<file path="src/rtl/parking_occupancy_counter.sv">
// Parking lot occupancy counter with daily open/closing/closed cycle.
// Tracks cars, daily entries, daily peak, and sticky over/underflow flags.
module parking_occupancy_counter #(
  parameter int CAPACITY = 25,
  parameter int CW       = 5
) (
  input  logic          clk,
  input  logic          reset,
  input  logic          enter,
  input  logic          exit,
  input  logic          day_end,
  input  logic          day_start,
  output logic [CW-1:0] occupancy,
  output logic          full,
  output logic          empty,
  output logic [7:0]    entries_total,
  output logic [CW-1:0] peak,
  output logic [1:0]    state,
  output logic          overflow_err,
  output logic          underflow_err
);

  localparam logic [CW-1:0] LP_CAP = CW'(CAPACITY);

  typedef enum logic [1:0] {
    S_OPEN    = 2'b00,
    S_CLOSING = 2'b01,
    S_CLOSED  = 2'b10
  } state_t;

  state_t        r_state;
  state_t        w_state_nxt;
  logic [CW-1:0] r_occ;
  logic [CW-1:0] w_occ_nxt;
  logic [7:0]    r_tot;
  logic [7:0]    w_tot_nxt;
  logic [CW-1:0] r_peak;
  logic [CW-1:0] w_peak_nxt;
  logic          r_ovf;
  logic          r_unf;
  logic          w_ovf_nxt;
  logic          w_unf_nxt;

  logic w_open;
  logic w_full;
  logic w_empty;
  logic w_inc;
  logic w_dec;
  logic w_accept;
  logic w_ovf_evt;
  logic w_unf_evt;
  logic w_exit_only;
  logic w_reopen;

  assign w_full   = (r_occ == LP_CAP);
  assign w_empty  = (r_occ == '0);
  assign w_open   = (r_state == S_OPEN);
  assign w_reopen = (r_state == S_CLOSED) & day_start;

  // Outside OPEN an enter is ignored, so a paired exit acts alone.
  assign w_exit_only = exit & (~enter | ~w_open);
  assign w_inc       = w_open & enter & ~exit & ~w_full;
  assign w_dec       = w_exit_only & ~w_empty;
  assign w_accept    = w_open & enter & (exit | ~w_full);
  assign w_ovf_evt   = w_open & enter & ~exit & w_full;
  assign w_unf_evt   = w_exit_only & w_empty;

  // Lot state transitions; closing completes on the registered empty.
  always_comb begin
    w_state_nxt = r_state;
    unique case (r_state)
      S_OPEN:    if (day_end)   w_state_nxt = S_CLOSING;
      S_CLOSING: if (w_empty)   w_state_nxt = S_CLOSED;
      S_CLOSED:  if (day_start) w_state_nxt = S_OPEN;
      default:                  w_state_nxt = S_OPEN;
    endcase
  end

  // Next values of counters, peak and sticky flags.
  always_comb begin
    w_occ_nxt  = r_occ;
    w_tot_nxt  = r_tot;
    w_peak_nxt = r_peak;
    w_ovf_nxt  = r_ovf | w_ovf_evt;
    w_unf_nxt  = r_unf | w_unf_evt;
    if (w_inc) w_occ_nxt = r_occ + 1'b1;
    else if (w_dec) w_occ_nxt = r_occ - 1'b1;
    if (w_accept && r_tot != 8'hFF) w_tot_nxt = r_tot + 8'd1;
    if (w_occ_nxt > r_peak) w_peak_nxt = w_occ_nxt;
    if (w_reopen) begin
      w_tot_nxt  = '0;
      w_peak_nxt = '0;
      w_ovf_nxt  = 1'b0;
      w_unf_nxt  = 1'b0;
    end
  end

  // State register with synchronous reset taking priority.
  always_ff @(posedge clk) begin
    if (reset) begin
      r_state <= S_OPEN;
      r_occ   <= '0;
      r_tot   <= '0;
      r_peak  <= '0;
      r_ovf   <= 1'b0;
      r_unf   <= 1'b0;
    end else begin
      r_state <= w_state_nxt;
      r_occ   <= w_occ_nxt;
      r_tot   <= w_tot_nxt;
      r_peak  <= w_peak_nxt;
      r_ovf   <= w_ovf_nxt;
      r_unf   <= w_unf_nxt;
    end
  end

  assign occupancy     = r_occ;
  assign full          = w_full;
  assign empty         = w_empty;
  assign entries_total = r_tot;
  assign peak          = r_peak;
  assign state         = r_state;
  assign overflow_err  = r_ovf;
  assign underflow_err = r_unf;

endmodule

</file>
<file path="config.mk">
export PLATFORM = ihp-sg13g2
export DESIGN_NAME = parking_occupancy_counter
export DESIGN_NICKNAME = d
export VERILOG_FILES = /design/src/rtl/parking_occupancy_counter.sv
export SDC_FILE = /design/constraint.sdc
export NUM_CORES = 1
export LEC_CHECK = 0
export BUFFER_PORTS_ARGS = -buffer_cell sg13g2_buf_2
export CAP_MARGIN = 20
export CORE_MARGIN = 17
export CORE_UTILIZATION = 45
export CTS_CLUSTER_DIAMETER = 50
export DETAILED_ROUTE_END_ITERATION = 10
export HOLD_SLACK_MARGIN = 0.15
export PLACE_DENSITY = 0.67
export SLEW_MARGIN = 5
export SYNTH_ARGS = -nofsm -noshare
export SYNTH_HDL_FRONTEND = slang
export SYNTH_SLANG_ARGS = --single-unit
</file>
<file path="constraint.sdc">
create_clock -name clk -period 2.2 [get_ports clk]
set_input_delay 0 -clock clk [delete_from_list [all_inputs] [get_ports clk]]
set_output_delay 0 -clock clk [all_outputs]
set_load 0.05 [all_outputs]
</file>
Word-level counts from Yosys, hierarchy flattened
Cells that the tools add are included.
Cells by class
  reduce and logical (&&, ||, !) cells: 5
  $add $sub $neg: 3
  bitwise logic cells: 18
  equality and inequality tests: 7
  multiplexer cells: 6
  order comparisons: 1
Operators with widths (count)
  $mux 5: 2
  $and 1x1->1: 9
  $add 8x1->8 const B: 1
  $ne 8x8->1 const B: 1
  $mux 2: 3
  $ne 2x2->1 const B: 3
  $pmux 2 s3: 1
  $add 5x1->5 const B: 1
  $eq 5x5->1 const B: 1
  $gt 5x5->1: 1
  $logic_not 5->1: 1
  $not 1->1: 5
  $sub 5x1->5 const B: 1
  $or 1x1->1: 4
  $reduce_and 3->1: 1
  $eq 2x1->1 const B: 1
  $eq 2x2->1 const B: 1
  $logic_not 2->1: 1
  $reduce_or 2->1: 1
  $logic_and 1x1->1: 1
Word-level totals
  flip-flop bits (word level): 22
  logic and storage cells: 46
  input port bits: 6
  output and inout bits: 24

Depth between registers and ports, before layout
Gate-level depths: netlist (run 1).
  depth after elaboration: 8
  depth in mapped cells: 9
  gate-level depth less buffers: 8

Worst setup path before layout (run 1)
OpenSTA, ideal clock, no wires.
  path kind: reg-to-reg
  start: reg r_occ[2], in the netlist occupancy[2]
  end: reg r_peak[3], in the netlist peak[3]
  library setup time: 124 ps
  clock period less this slack: 1836 ps
  data arrival time: 1711 ps
  cell stages (with the launch flop): 10
  setup slack: 364 ps
  path through: dfrbpq_1 > or2_1 > buf_4 > nor4_2 > or4_1 > a21oi_1 > a221oi_1 > or2_2 > nand3_1 > a21oi_1
Between the ends
  cells in the longest elaborated chain, start to end: 6
RTL lines
  from (decl): RTL line 33  | logic [CW-1:0] r_occ;
  from (signal assigned): RTL line 109  | r_occ <= w_occ_nxt;
  $logic_not 5->1 *: RTL line 56  | assign w_empty = (r_occ == '0);
  named net empty: RTL line 15  | output logic empty,
  $not 1->1 *: RTL line 63  | assign w_dec = w_exit_only & ~w_empty;
  $and 1x1->1 *: RTL line 63
  $mux 5 *: RTL line 87  | else if (w_dec) w_occ_nxt = r_occ - 1'b1;
  $mux 5 *: RTL line 86  | if (w_inc) w_occ_nxt = r_occ + 1'b1;
  $gt 5x5->1: RTL line 89  | if (w_occ_nxt > r_peak) w_peak_nxt = w_occ_nxt;
  to (signal assigned): RTL line 111  | r_peak <= w_peak_nxt;
  to (decl): RTL line 37  | logic [CW-1:0] r_peak;
The timed path passes the listed nets; every way through them passes the cells marked *.
A chain may end at the register's enable or synchronous reset.

Final worst setup path (run 1)
  start: reg r_state[0], in the netlist state[0]
  end: reg r_peak[0], in the netlist peak[0]
Between the ends
  cells in the longest elaborated chain, start to end: 8
RTL lines
  from (decl): RTL line 31  | state_t r_state;
  from (signal assigned): RTL line 108  | r_state <= w_state_nxt;
  $logic_not 2->1: RTL line 57  | assign w_open = (r_state == S_OPEN);
  $not 1->1: RTL line 61  | assign w_exit_only = exit & (~enter | ~w_open);
  $or 1x1->1: RTL line 61
  $and 1x1->1: RTL line 61
  $and 1x1->1: RTL line 63
  $mux 5: RTL line 87
  $mux 5: RTL line 86
  $gt 5x5->1: RTL line 89
Several ways; a longest one is shown, not always the timed one.

==> results summary, run 1 <==
The flip-flop and latch count after synthesis is 22. The root buffer cell chosen for the clock tree is sg13g2_buf_4. The routed length on Metal2 is between 2000 and 3000 um.

For this run, the number of Yosys warnings is 1. The number of clock buffers added by TritonCTS is 5. The chip height is 109 um. The maximum level of the CTS H-tree came out at 2. The area of the die is 12,000 um^2.

Tap insertion was completed with 0 tapcells. The finished layout holds 239 standard cells, fillers aside. The sum of net half-perimeters after detailed placement came out at 4200 um.

The row count is 19. The path class of the tightest hold or removal check is input port to flop. The clock edge transition at the registers on the reported setup and hold paths is 50 ps. The net count of the finished layout is roughly 250. Across the routed clock network, the largest skew measured is 6.91 ps. Timing would allow up to 617 MHz. The total power density per cell area is 311 nW/um^2. The main combinational cell family by area after synthesis is simple AND/OR/NAND/NOR gates. Of the post-synthesis cell area, the part taken by muxes is roughly 2.8%. The clock tree buffer depth is 2. For this run, the register share of the synthesized area comes to 42.2%. The synthesized netlist occupies a cell area of 2560 um^2.

The max-fanout violation count is 0. The worst setup path is of the flop to flop kind. The final-report max-slew violation count came to 0.

The number of distinct library cells after synthesis is 34. The hold violation total from the final report came out at 0. The endpoint required time on the critical path came out at 2280 ps. After detailed routing, the Metal3 layer carries between 2000 and 2500 um of wire. The data arrival time of the worst path came out at 1700 ps. The number of cells traversed by the worst hold path is 5. The largest stage delay on the critical path came out at 230 ps.

In this run, placement finished with an instance count of between 200 and 250. The pre-CTS setup slack is 628 ps. The setup total negative slack came out at 0 ps. The worst setup path startpoint is state[0]. The number of clock sinks is 22. The startpoint of the lowest-slack register-to-register path is state[0]. The placeable core region is approximately 5400 um^2. The repair_antennas step left the layout with diodes totalling 0.

The maximum net fanout on the critical path is 7. The leakage power is 0.152 uW. The depth of the most critical reg-to-reg path came out at 9. The routed wire length per instance came out at between 20 and 25 um. The total length of routed Metal4 wires is a little over 200 um. The worst setup path is launched from a flop. The relative slew slack is between 80% and 90%. The max capacitance violation total is 0. After Yosys synthesis, XOR and XNOR cells account for around 4.5% of the synthesized area. The total global routing track utilization came out at 6.42%.

The count of unresolved DRC violations after routing is 0. The least setup slack across all paths after layout came out at 580 ps. The area added between synthesis and finish is 21.9%. The peak ir drop on the vdd network is 0.00248 V. The final setup violation count is 0. The residual antenna-violating net count after detailed routing came out at 0.

The slowest stage of the critical path belongs to the cell sg13g2_dfrbpq_1. The post-synthesis compound-gate area fraction came out at 13.8%. The area share of and/or/nand/nor cells after synthesis is 31.9%. The transition time at the pin with the least slew margin came out at approximately 270 ps. The largest net degree at the start of global routing is 9. The share of post-route cells with drive strength above 1 came out at 16.3%. Once the floorplan was initialized, standard cells occupied between 40 and 50% of the core. After detailed routing, the number of vias per cell comes to 5.82. In this run the worst setup path terminates at peak[0]. The global-route congestion overflow total is 0. The die is between 100 and 150 um wide.

The global-route wire length before repair is 8530 um. The number of filler cells placed in the layout came out at 318. The worst path in the final design needs a cycle of 1620 ps, including I/O delays and setup. The via count of the first global-routing pass is about 1,400.

The final critical path takes up 73.6% of the cycle. Averaged over all synthesized cells, the footprint is approximately 15 um^2. For flop-to-flop paths, the worst setup slack is 580 ps. The uppermost signal routing layer after detailed routing is Metal4. TritonCTS built the clock tree.

The cell count after synthesis came out at 176. The detailed router's first-iteration violation count is 129. Traced cell by cell, the critical path runs through or2_1 > nor2_2 > buf_1 > a21o_1 > nand4_1 > a221oi_1 > nor2_1 > o21ai_1 > a21oi_1. The total number of vias came out at around 1,400. The number of buffers added on ports is 29. The insertion delay to the later sink of the worst-skew pair came out at approximately 190 ps.

30 I/O pins were placed. The worst register-to-register path ends at peak[0]. The number of buffers inserted by post-CTS setup repair is 0. The capturing element type of the critical path is a flop. The weighted congestion reported at the end of routability-driven placement is about 0.52.

Setup repair after global routing left no endpoint under its margin. The routed wire length is 5230 um. The flow ran to the end, and the final reports show no timing, DRC or antenna violations. The first-pass iteration count of the detailed router is 4. The number of antenna violations at the first check in global routing is 0.
## cell families (layout without fill, tap and decap cells)
kind of cell | after synthesis | in the layout
compound gates | 35 | 35
mux | 4 | 4
other cells | 1 | 22
simple gates | 91 | 91
flops | 22 | 22
buf+inv | 15 | 57
xor+xnor | 8 | 8
## critical path, delay by kind of cell (launching register included)
family | cells | cell delay [ps]
AOI/OAI and AO/OA | 4 | 540
and+or+nand+nor | 4 | 570
DFF | 1 | 230
buffers and inverters | 1 | 160
## layout by cell type, fill, tap and decap left out, drive strengths merged
cell and instances:
a221oi 2, and4 1, tiehi 22, and2 7, nor2 28, nor4 3, nand2b 3, nand3b 1
nand4 4, mux2 4, dlygate4sd3 4, xor2 4, a22oi 3, and3 2, inv 10, buf 43
nand2 9, o21ai 10, nor3 6, nand3 13, nor2b 8, or2 3, dfrbpq 22, xnor2 4
a21oi 16, a21o 4, or4 1, or3 2
## per-layer routing
layer,track usage (%),up-vias
Metal4,0,0
Metal5,0,-
Metal2,16.2,617
Metal1,-,727
Metal3,10.3,48
## flip-flops by register name, indices dropped and copies added (netlist names)
signal / cells
overflow_err: 1
underflow_err: 1
state: 2
peak: 5
entries_total: 8
occupancy: 5
## cell type report
type                    count  area (um^2)  share of cell area (%)
multi-input cells         138         1360                    43.6
flip-flops and latches     22         1080                    34.6
repair buffers             42          394                    12.6
tie cells                  22          160                    5.12
clock buffers               5         72.6                    2.33
inverters                   8         43.5                    1.40
clock inverters             2         10.9                   0.349
## how the worst min path moves through the flow
stage	startpoint	endpoint	slack (ps)
final	enter	overflow_err	200
after global routing	enter	overflow_err	210
after CTS	enter	overflow_err	170
after detailed placement	day_end	state[0]	200
after global placement	reset	occupancy[3]	200
after floorplan	reset	state[1]	50
## cell usage after synthesis
master	n	area share, %
sg13g2_nor2_1	27	7.7
sg13g2_dfrbpq_1	22	42
sg13g2_a21oi_1	15	5.3
sg13g2_nand3_1	13	4.6
sg13g2_o21ai_1	10	3.5
sg13g2_nand2_1	9	2.6
sg13g2_inv_1	8	1.7
sg13g2_nor2b_1	8	2.8
sg13g2_and2_1	7	2.5
sg13g2_nor3_1	6	2.1
sg13g2_a21o_1	4	2.0
sg13g2_mux2_1	4	2.8
sg13g2_nand4_1	4	1.7
sg13g2_xnor2_1	4	2.3
sg13g2_xor2_1	4	2.3
sg13g2_a22oi_1	3	1.3
sg13g2_buf_1	3	0.85
sg13g2_nand2b_1	3	1.1
sg13g2_a221oi_1	2	1.1
sg13g2_buf_2	2	0.71
sg13g2_buf_4	2	1.1
sg13g2_nor4_1	2	0.85
sg13g2_or2_1	2	0.71
sg13g2_or3_1	2	0.99
sg13g2_a21oi_2	1	0.57
sg13g2_and3_1	1	0.50
sg13g2_and3_2	1	0.50
sg13g2_and4_1	1	0.57
sg13g2_nand3b_1	1	0.50
sg13g2_nor2_2	1	0.43
sg13g2_nor4_2	1	0.85
sg13g2_or2_2	1	0.43
sg13g2_or4_1	1	0.57
sg13g2_tiehi	1	0.28
## through the flow
step | area, um^2 | util (%) | power, uW | hold slack (ps)
after floorplan | 2710 | - | 740 | 52.7
after CTS | 3120 | 58.0 | 975 | 175
after global placement | 2970 | 55.2 | 786 | 199
after global routing | 3120 | 58.0 | 1010 | 211
after detailed placement | 2970 | 55.2 | 791 | 205
final | 3120 | 58.0 | 969 | 197
## power by group
part | total [uW] | switching (uW) | internal (uW)
clock network | 176 | 89.9 | 86.5
logic | 204 | 131 | 72.9
registers | 589 | 17.1 | 572
## timing repair
action                    CTS  global route
hold endpoints to repair   10             0
resized for setup           0             0
hold buffers                4             0
(Power assumes the default switching activity.)
==> run 2, diff against run 1 <==
clock period = 1.64 ns   (was 2.2 ns; I/O delays follow)
==> run 2 against run 1 <==
Net effect:
- core utilization rose by 0.61 points
- highest routed layer unchanged
- global-route usage fell by 0.31 points
- critical endpoint is now peak[1]
- critical path type unchanged
- final cell count rose by 1.7%
- clock skew rose by 2.1 ps
- via count fell by 0.36%
- largest cell class unchanged
- register-to-register slack got worse by 470 ps
==> results summary, run 2 (synthesis results as in run 1) <==
The peak ir drop on the vdd network came out at 0.00701 V (+180%). The share of the clock period used by the worst path after layout is 93.3% (+20 points). Leaving out fill and tap cells, the most frequent cell in the layout is sg13g2_buf_2.

The setup total negative slack came out at 0 ps (unchanged). The chip height is 109 um (unchanged). The clock edge transition at the registers on the reported setup and hold paths was 50 ps (about the same). The maximum net fanout on the critical path came to 7 (unchanged). The weighted congestion reported at the end of routability-driven placement is 0.518 (-1.3%).

The routed wire length is 5080 um (-2.9%). The total clock buffers created by CTS came out at 5 (unchanged). The worst clock skew came out at 9.01 ps (+2.10 ps). The number of clock sinks came out at 22 (unchanged). The slowest library cell on the worst path is sg13g2_dfrbpq_1.

The achievable clock frequency came out at 653 MHz (+5.8%). The die boundary width came to 109 um (unchanged). The count of unresolved DRC violations after routing came out at 0 (unchanged). The number of flip-flops under the largest register name is 8 (unchanged). The run finished with clean final reports. The transition time at the pin with the least slew margin is 197 ps (-69.4 ps). The global-route congestion overflow total came to 0 (unchanged). The cell type with the highest occurrence count on the critical path is sg13g2_nor3_1. The routed wire length per instance is 20.9 um (-4.5%). The total placed cells including tap cells is 229 (+0.44%). The total I/O pin count is 30 (unchanged). The number of antenna violations at the first check in global routing came out at 0 (unchanged).

The area added between synthesis and finish is 23.2%. The hold violation total from the final report is 0 (unchanged). The max-fanout violation count is 0 (unchanged). The data arrival time of the worst path is 1590 ps (-110 ps). The final setup violation count came to 0 (unchanged). The worst setup path is of the flop to flop kind. The number of buffers added on ports is 29 (unchanged). The Metal3 routed wirelength is 2420 um (+1.1%). Setup repair after global routing left no endpoint under its margin. The placeable core region came to 5380 um^2 (unchanged).

TritonCTS built the clock tree. The max capacitance violation total is 0 (unchanged). The total power density per cell area came out at 417 nW/um^2 (+34%). The clock tree buffer depth is 2 (unchanged). The row count came out at 19 (unchanged).

The startpoint type of the worst setup path is a flop. The via count of the first global-routing pass is 1,406 (-0.14%). The number of antenna diodes is 0 (unchanged). The count of non-filler cells in the finished layout is 243 (+1.7%).

The net count of the finished layout came out at 248 (+1.2%). The time the final worst path needs with I/O delays and setup is 1530 ps (-89.0 ps). The register-to-register path setup slack is 110 ps (-470 ps). The total length of routed Metal4 wires came to 144 um (-29%).

The worst setup path is captured at a flop. The largest stage delay on the critical path came to 230 ps (about the same). The number of well taps is 0 (unchanged). The endpoint required time on the critical path came out at 1700 ps (-580 ps). The share of post-route cells with drive strength above 1 is 16.9% (+0.55 points). The relative slew slack is 92.2% (+2.8 points).

The detailed router's first-iteration violation count came out at 52 (-60%). The final-report max-slew violation count came out at 0 (unchanged). The sum of net half-perimeters after detailed placement came out at 4100 um (-2.2%). The clock tree root driver cell is sg13g2_buf_4. The maximum level of the CTS H-tree is 2 (unchanged). The largest net degree at the start of global routing came out at 9 (unchanged).

The routed length on Metal2 came to 2510 um (-4.6%). The critical path buffer and inverter count came out at 0 (-1). The first-pass iteration count of the detailed router came out at 4 (unchanged).

The count of instances resized after the clock tree is built came to 0 (unchanged). The leakage power is 0.152 uW (-0.13%). The residual antenna-violating net count after detailed routing came out at 0 (unchanged). The area of the die is 12,000 um^2 (unchanged).

The total number of vias is 1,387 (-0.36%). The worst hold slack is 219 ps (+21.9 ps). The type of the most critical hold path is input port to flop. The total global routing track utilization came out at 6.11% (-0.31 points). The via count normalized by instance count came out at 5.71 (-2.0%). The insertion delay to the later sink of the worst-skew pair came to 200 ps (about the same). The critical path goes through or2_1 > nor2_2 > mux2_1 > a22oi_1 > nand4_1 > nor2_1 > nor3_1 > nor3_1. The starting density of the core is 47.5% (unchanged).

Leaving out fill and tap cells, the most frequent cells in the layout are 29 x sg13g2_buf_2, 27 x sg13g2_nor2_1, 22 x sg13g2_tiehi, 20 x sg13g2_dfrbpq_1, 15 x sg13g2_a21oi_1. The post-route core utilization is 58.6% (+0.61 points). The global-route wire length before repair came out at 8240 um (-3.4%). In this design, the largest share of critical-path delay is due to simple AND/OR/NAND/NOR gates.
[run 2: worst paths after layout]
path                 start       endpoint  depth (start not counted)
min reg2reg  underflow_err  underflow_err                          2
max reg2reg       state[0]        peak[1]                          8
max               state[0]        peak[1]                          8
min                   exit  underflow_err                          5
[run 2: layer usage]
| layer | vias to the layer above | share of wire (%) | GRT usage, % |
|---|---|---|---|
| Metal5 | - | 0 | 0 |
| Metal4 | 0 | 2.8 | 0 |
| Metal2 | 613 | 50 | 14.8 |
| Metal3 | 39 | 48 | 10.2 |
| Metal1 | 735 | - | - |
[run 2: timing repair]
| action | CTS | global route |
|---|---|---|
| hold buffers | 4 | 0 |
| endpoints found under the setup margin | 0 | 4 |
| setup buffers | 0 | 2 |
| hold endpoints to repair | 8 | 0 |
[run 2: layout make-up]
class,count,area [um^2]
multi-input cells,138,1360
flip-flops and latches,22,1080
repair buffers,45,415
fillers,312,2230
clock buffers,6,79.8
clock inverters,2,10.9
inverters,8,43.5
tie cells,22,160
[run 2: worst min-delay path, delay by kind of cell]
| family | cells | cell delay, ps |
|---|---|---|
| buffers and inverters | 2 | 190 |
| AND/OR/NAND/NOR | 2 | 100 |
| AO/OA/AOI/OAI | 1 | 80 |
[run 2: through the flow]
stage	instance area [um^2]	worst slack (ps)	total power, uW
2_1_floorplan	2710	-142	993
3_3_place_gp	2980	130	1060
3_5_place_dp	2980	93.3	1060
4_1_cts	3140	75.9	1320
5_1_grt	3150	6.70	1370
6_report	3150	109	1310
[run 2: power by group]
part | internal, uW | switching (uW)
combinational | 99.5 | 171
clock | 123 | 129
sequential | 768 | 22.4
==> run 3, diff against run 2 <==
CORE_MARGIN = not set   (was 17)
==> run 3 against run 2 <==
Net effect:
- register-to-register slack about the same
- via count up 1.7%
- sequential power about the same
- fmax down 0.25%
- first-iteration DRC count up 140%
- cell area up 0.63%
- core utilization up 0.37 points
- critical path type unchanged
==> results summary, run 3 (synthesis results as in run 1) <==
The number of filler cells placed in the layout is 313 (+0.32%). The first-pass iteration count of the detailed router is 4 (unchanged). The global-route congestion overflow total came out at 0 (unchanged). The number of cells traversed by the worst hold path is 5 (unchanged).

The routed wire length is 5170 um (+1.8%). The hold violation total from the final report was 0 (unchanged). The leakage power is 0.150 uW (-1.1%). The final setup violation count was 0 (unchanged).

The placeable core region came out at 5380 um^2 (unchanged). The routed wire length per instance came out at 21.1 um (+0.96%). The clock tree buffer depth came out at 2 (unchanged). The total length of routed Metal4 wires is 135 um (-6.3%). The post-route core utilization came out at 58.9% (+0.37 points).

The critical path in this run is classified as flop to flop. The signal on the critical path passes through buf_1 > nor2b_1 > o21ai_1 > buf_1 > o21ai_1 > and2_1 > o21ai_1 > a21o_1 > o21ai_1 > a21oi_1. The maximum level of the CTS H-tree came out at 2 (unchanged). The row count is 19 (unchanged). The via count of the first global-routing pass is 1,400 (-0.43%). The worst clock skew came out at 5.41 ps (-3.60 ps). The maximum net fanout on the critical path came to 6 (-1). STA classifies the critical path startpoint as a flop. The peak ir drop on the vdd network is 0.00367 V (-48%). The transition time at the pin with the least slew margin is 211 ps (+14.2 ps). The share of the clock period used by the worst path after layout is 93.6% (+0.24 points).

The number of buffers added on ports is 29 (unchanged). The weighted congestion reported at the end of routability-driven placement came out at 0.517 (-0.14%). The worst hold slack came to 219 ps (-0.400 ps). In this run the most used layer during global routing was Metal2.

Leaving out fill and tap cells, the most frequent cell in the layout is sg13g2_buf_2. CTS placed an instance of sg13g2_buf_4 at the clock tree root. The data arrival time of the worst path is 1600 ps (about the same).

The insertion delay to the later sink of the worst-skew pair came to 190 ps (about the same). The number of antenna diodes is 0 (unchanged). The global-route wire length before repair is 8240 um (about the same). The area added between synthesis and finish came out at 24.0%. The register-to-register path setup slack came out at 110 ps (about the same). For this design, the slowest cell found on the critical path is sg13g2_dfrbpq_1. The total power density per cell area came out at 415 nW/um^2 (-0.38%). The net count of the finished layout was 250 (+0.81%). The residual antenna-violating net count after detailed routing came to 0 (unchanged).

The number of antenna violations at the first check in global routing is 0 (unchanged). The total placed cells including tap cells is 229 (unchanged). The via count normalized by instance count is 5.76 (+0.83%). The worst register-to-register path ends at peak[0].

The setup total negative slack is 0 ps (unchanged). Leaving out fill and tap cells, the most frequent cells in the layout are 29 x sg13g2_buf_2, 26 x sg13g2_nor2_1, 22 x sg13g2_tiehi, 19 x sg13g2_dfrbpq_1. The startpoint of the lowest-slack register-to-register path is occupancy[0]. The sum of net half-perimeters after detailed placement came out at 4140 um (+0.81%). The total number of vias is 1,410 (+1.7%).

The clock edge transition at the registers on the reported setup and hold paths came out at 50 ps (about the same). The depth of the most critical reg-to-reg path is 10 (+2). The die boundary width came to 110 um (+0.91%). The start point of the worst min-delay path is exit. The number of flip-flops under the largest register name is 8 (unchanged). The total clock buffers created by CTS was 5 (unchanged). The time the final worst path needs with I/O delays and setup came out at 1530 ps (+3.88 ps). The total global routing track utilization came out at 6.10% (-0.0090 points). The Metal3 capacity usage during global routing came to 9.96% (-0.29 points). The most numerous cell type found on the critical path is sg13g2_o21ai_1. The largest stage delay on the critical path is 210 ps (-20 ps). The global-route track usage on Metal2 is 15.1% (+0.33 points). The achievable clock frequency came out at 652 MHz (-0.25%). The detailed router's first-iteration violation count came out at 123 (+140%). The final-report max-slew violation count came to 0 (unchanged). The tightest min-delay check is of the input port to flop type. The count of unresolved DRC violations after routing is 0 (unchanged). The endpoint with the worst hold slack is underflow_err. The number of clock sinks came out at 22 (unchanged). The area of the die is 12,200 um^2 (+1.8%). The max capacitance violation total came out at 0 (unchanged). The run finished with clean final reports. The max-fanout violation count is 0 (unchanged). The largest net degree at the start of global routing is 9 (unchanged). The starting density of the core came out at 47.5% (unchanged). TritonCTS built the clock tree. STA classifies the critical path endpoint as a flop. The share of post-route cells with drive strength above 1 came out at 17.6% (+0.68 points). The chip height came out at 110 um (+0.91%).

The routed length on Metal2 came out at 2660 um (+5.8%). The Metal3 routed wirelength is 2370 um (-1.9%). The total I/O pin count is 30 (unchanged). The count of non-filler cells in the finished layout is 245 (+0.82%). The endpoint required time on the critical path came out at 1700 ps (about the same). The relative slew slack is 91.6% (-0.57 points). The Metal4 demand-to-capacity share in global routing came out at 0% (unchanged). The number of well taps came out at 0 (unchanged).
run 3: area by class of cell:
cell class                      instances  area [um^2]  share of cell area [%]
Sequential cell                        22         1080                    34.2
Timing Repair Buffer                   47          430                    13.6
Inverter                                8         43.5                    1.37
Clock inverter                          2         10.9                   0.343
Clock buffer                            6         79.8                    2.52
Tie cell                               22          160                    5.04
Multi-Input combinational cell        138         1360                    43.0
run 3: worst max-delay path by stage:
stage	startpoint	to	slack, ps	cells after the start
2_1_floorplan	occupancy[2]	peak[3]	-140	9
3_3_place_gp	state[0]	peak[0]	130	9
3_5_place_dp	state[0]	peak[0]	70	9
4_1_cts	state[0]	peak[0]	50	9
5_1_grt	occupancy[0]	peak[0]	-20	9
6_report	occupancy[0]	peak[0]	110	10
run 3: what timing repair did:
item	CTS	global route
endpoints found under the setup margin	0	5
resized for setup	0	2
setup buffers	0	4
hold endpoints to repair	8	0
hold buffers	4	0
run 3: critical path, delay by kind of cell (launching register included):
| kind | cells | cell delay [ps] |
|---|---|---|
| compound gates | 6 | 710 |
| buf+inv | 2 | 230 |
| flops | 1 | 210 |
| simple gates | 2 | 260 |
run 3: per-stage QoR:
stage / power, uW / setup slack, ps / cell area (um^2)
floorplan: 993 / -142 / 2710
global placement: 1060 / 129 / 2980
detailed placement: 1060 / 66.0 / 2980
CTS: 1320 / 46.8 / 3140
global route: 1380 / -20.3 / 3170
finish: 1320 / 106 / 3170
run 3: where the power goes:
part           internal, uW  switching, uW
clock network           123            125
logic                   102            175
registers               769           23.2
total                   994            322
run 3: metal layers:
metal | up-vias | part of all wire [%]
Metal1 | 737 | -
Metal2 | 635 | 51
Metal4 | 0 | 2.6
Metal3 | 38 | 46
Metal5 | - | 0
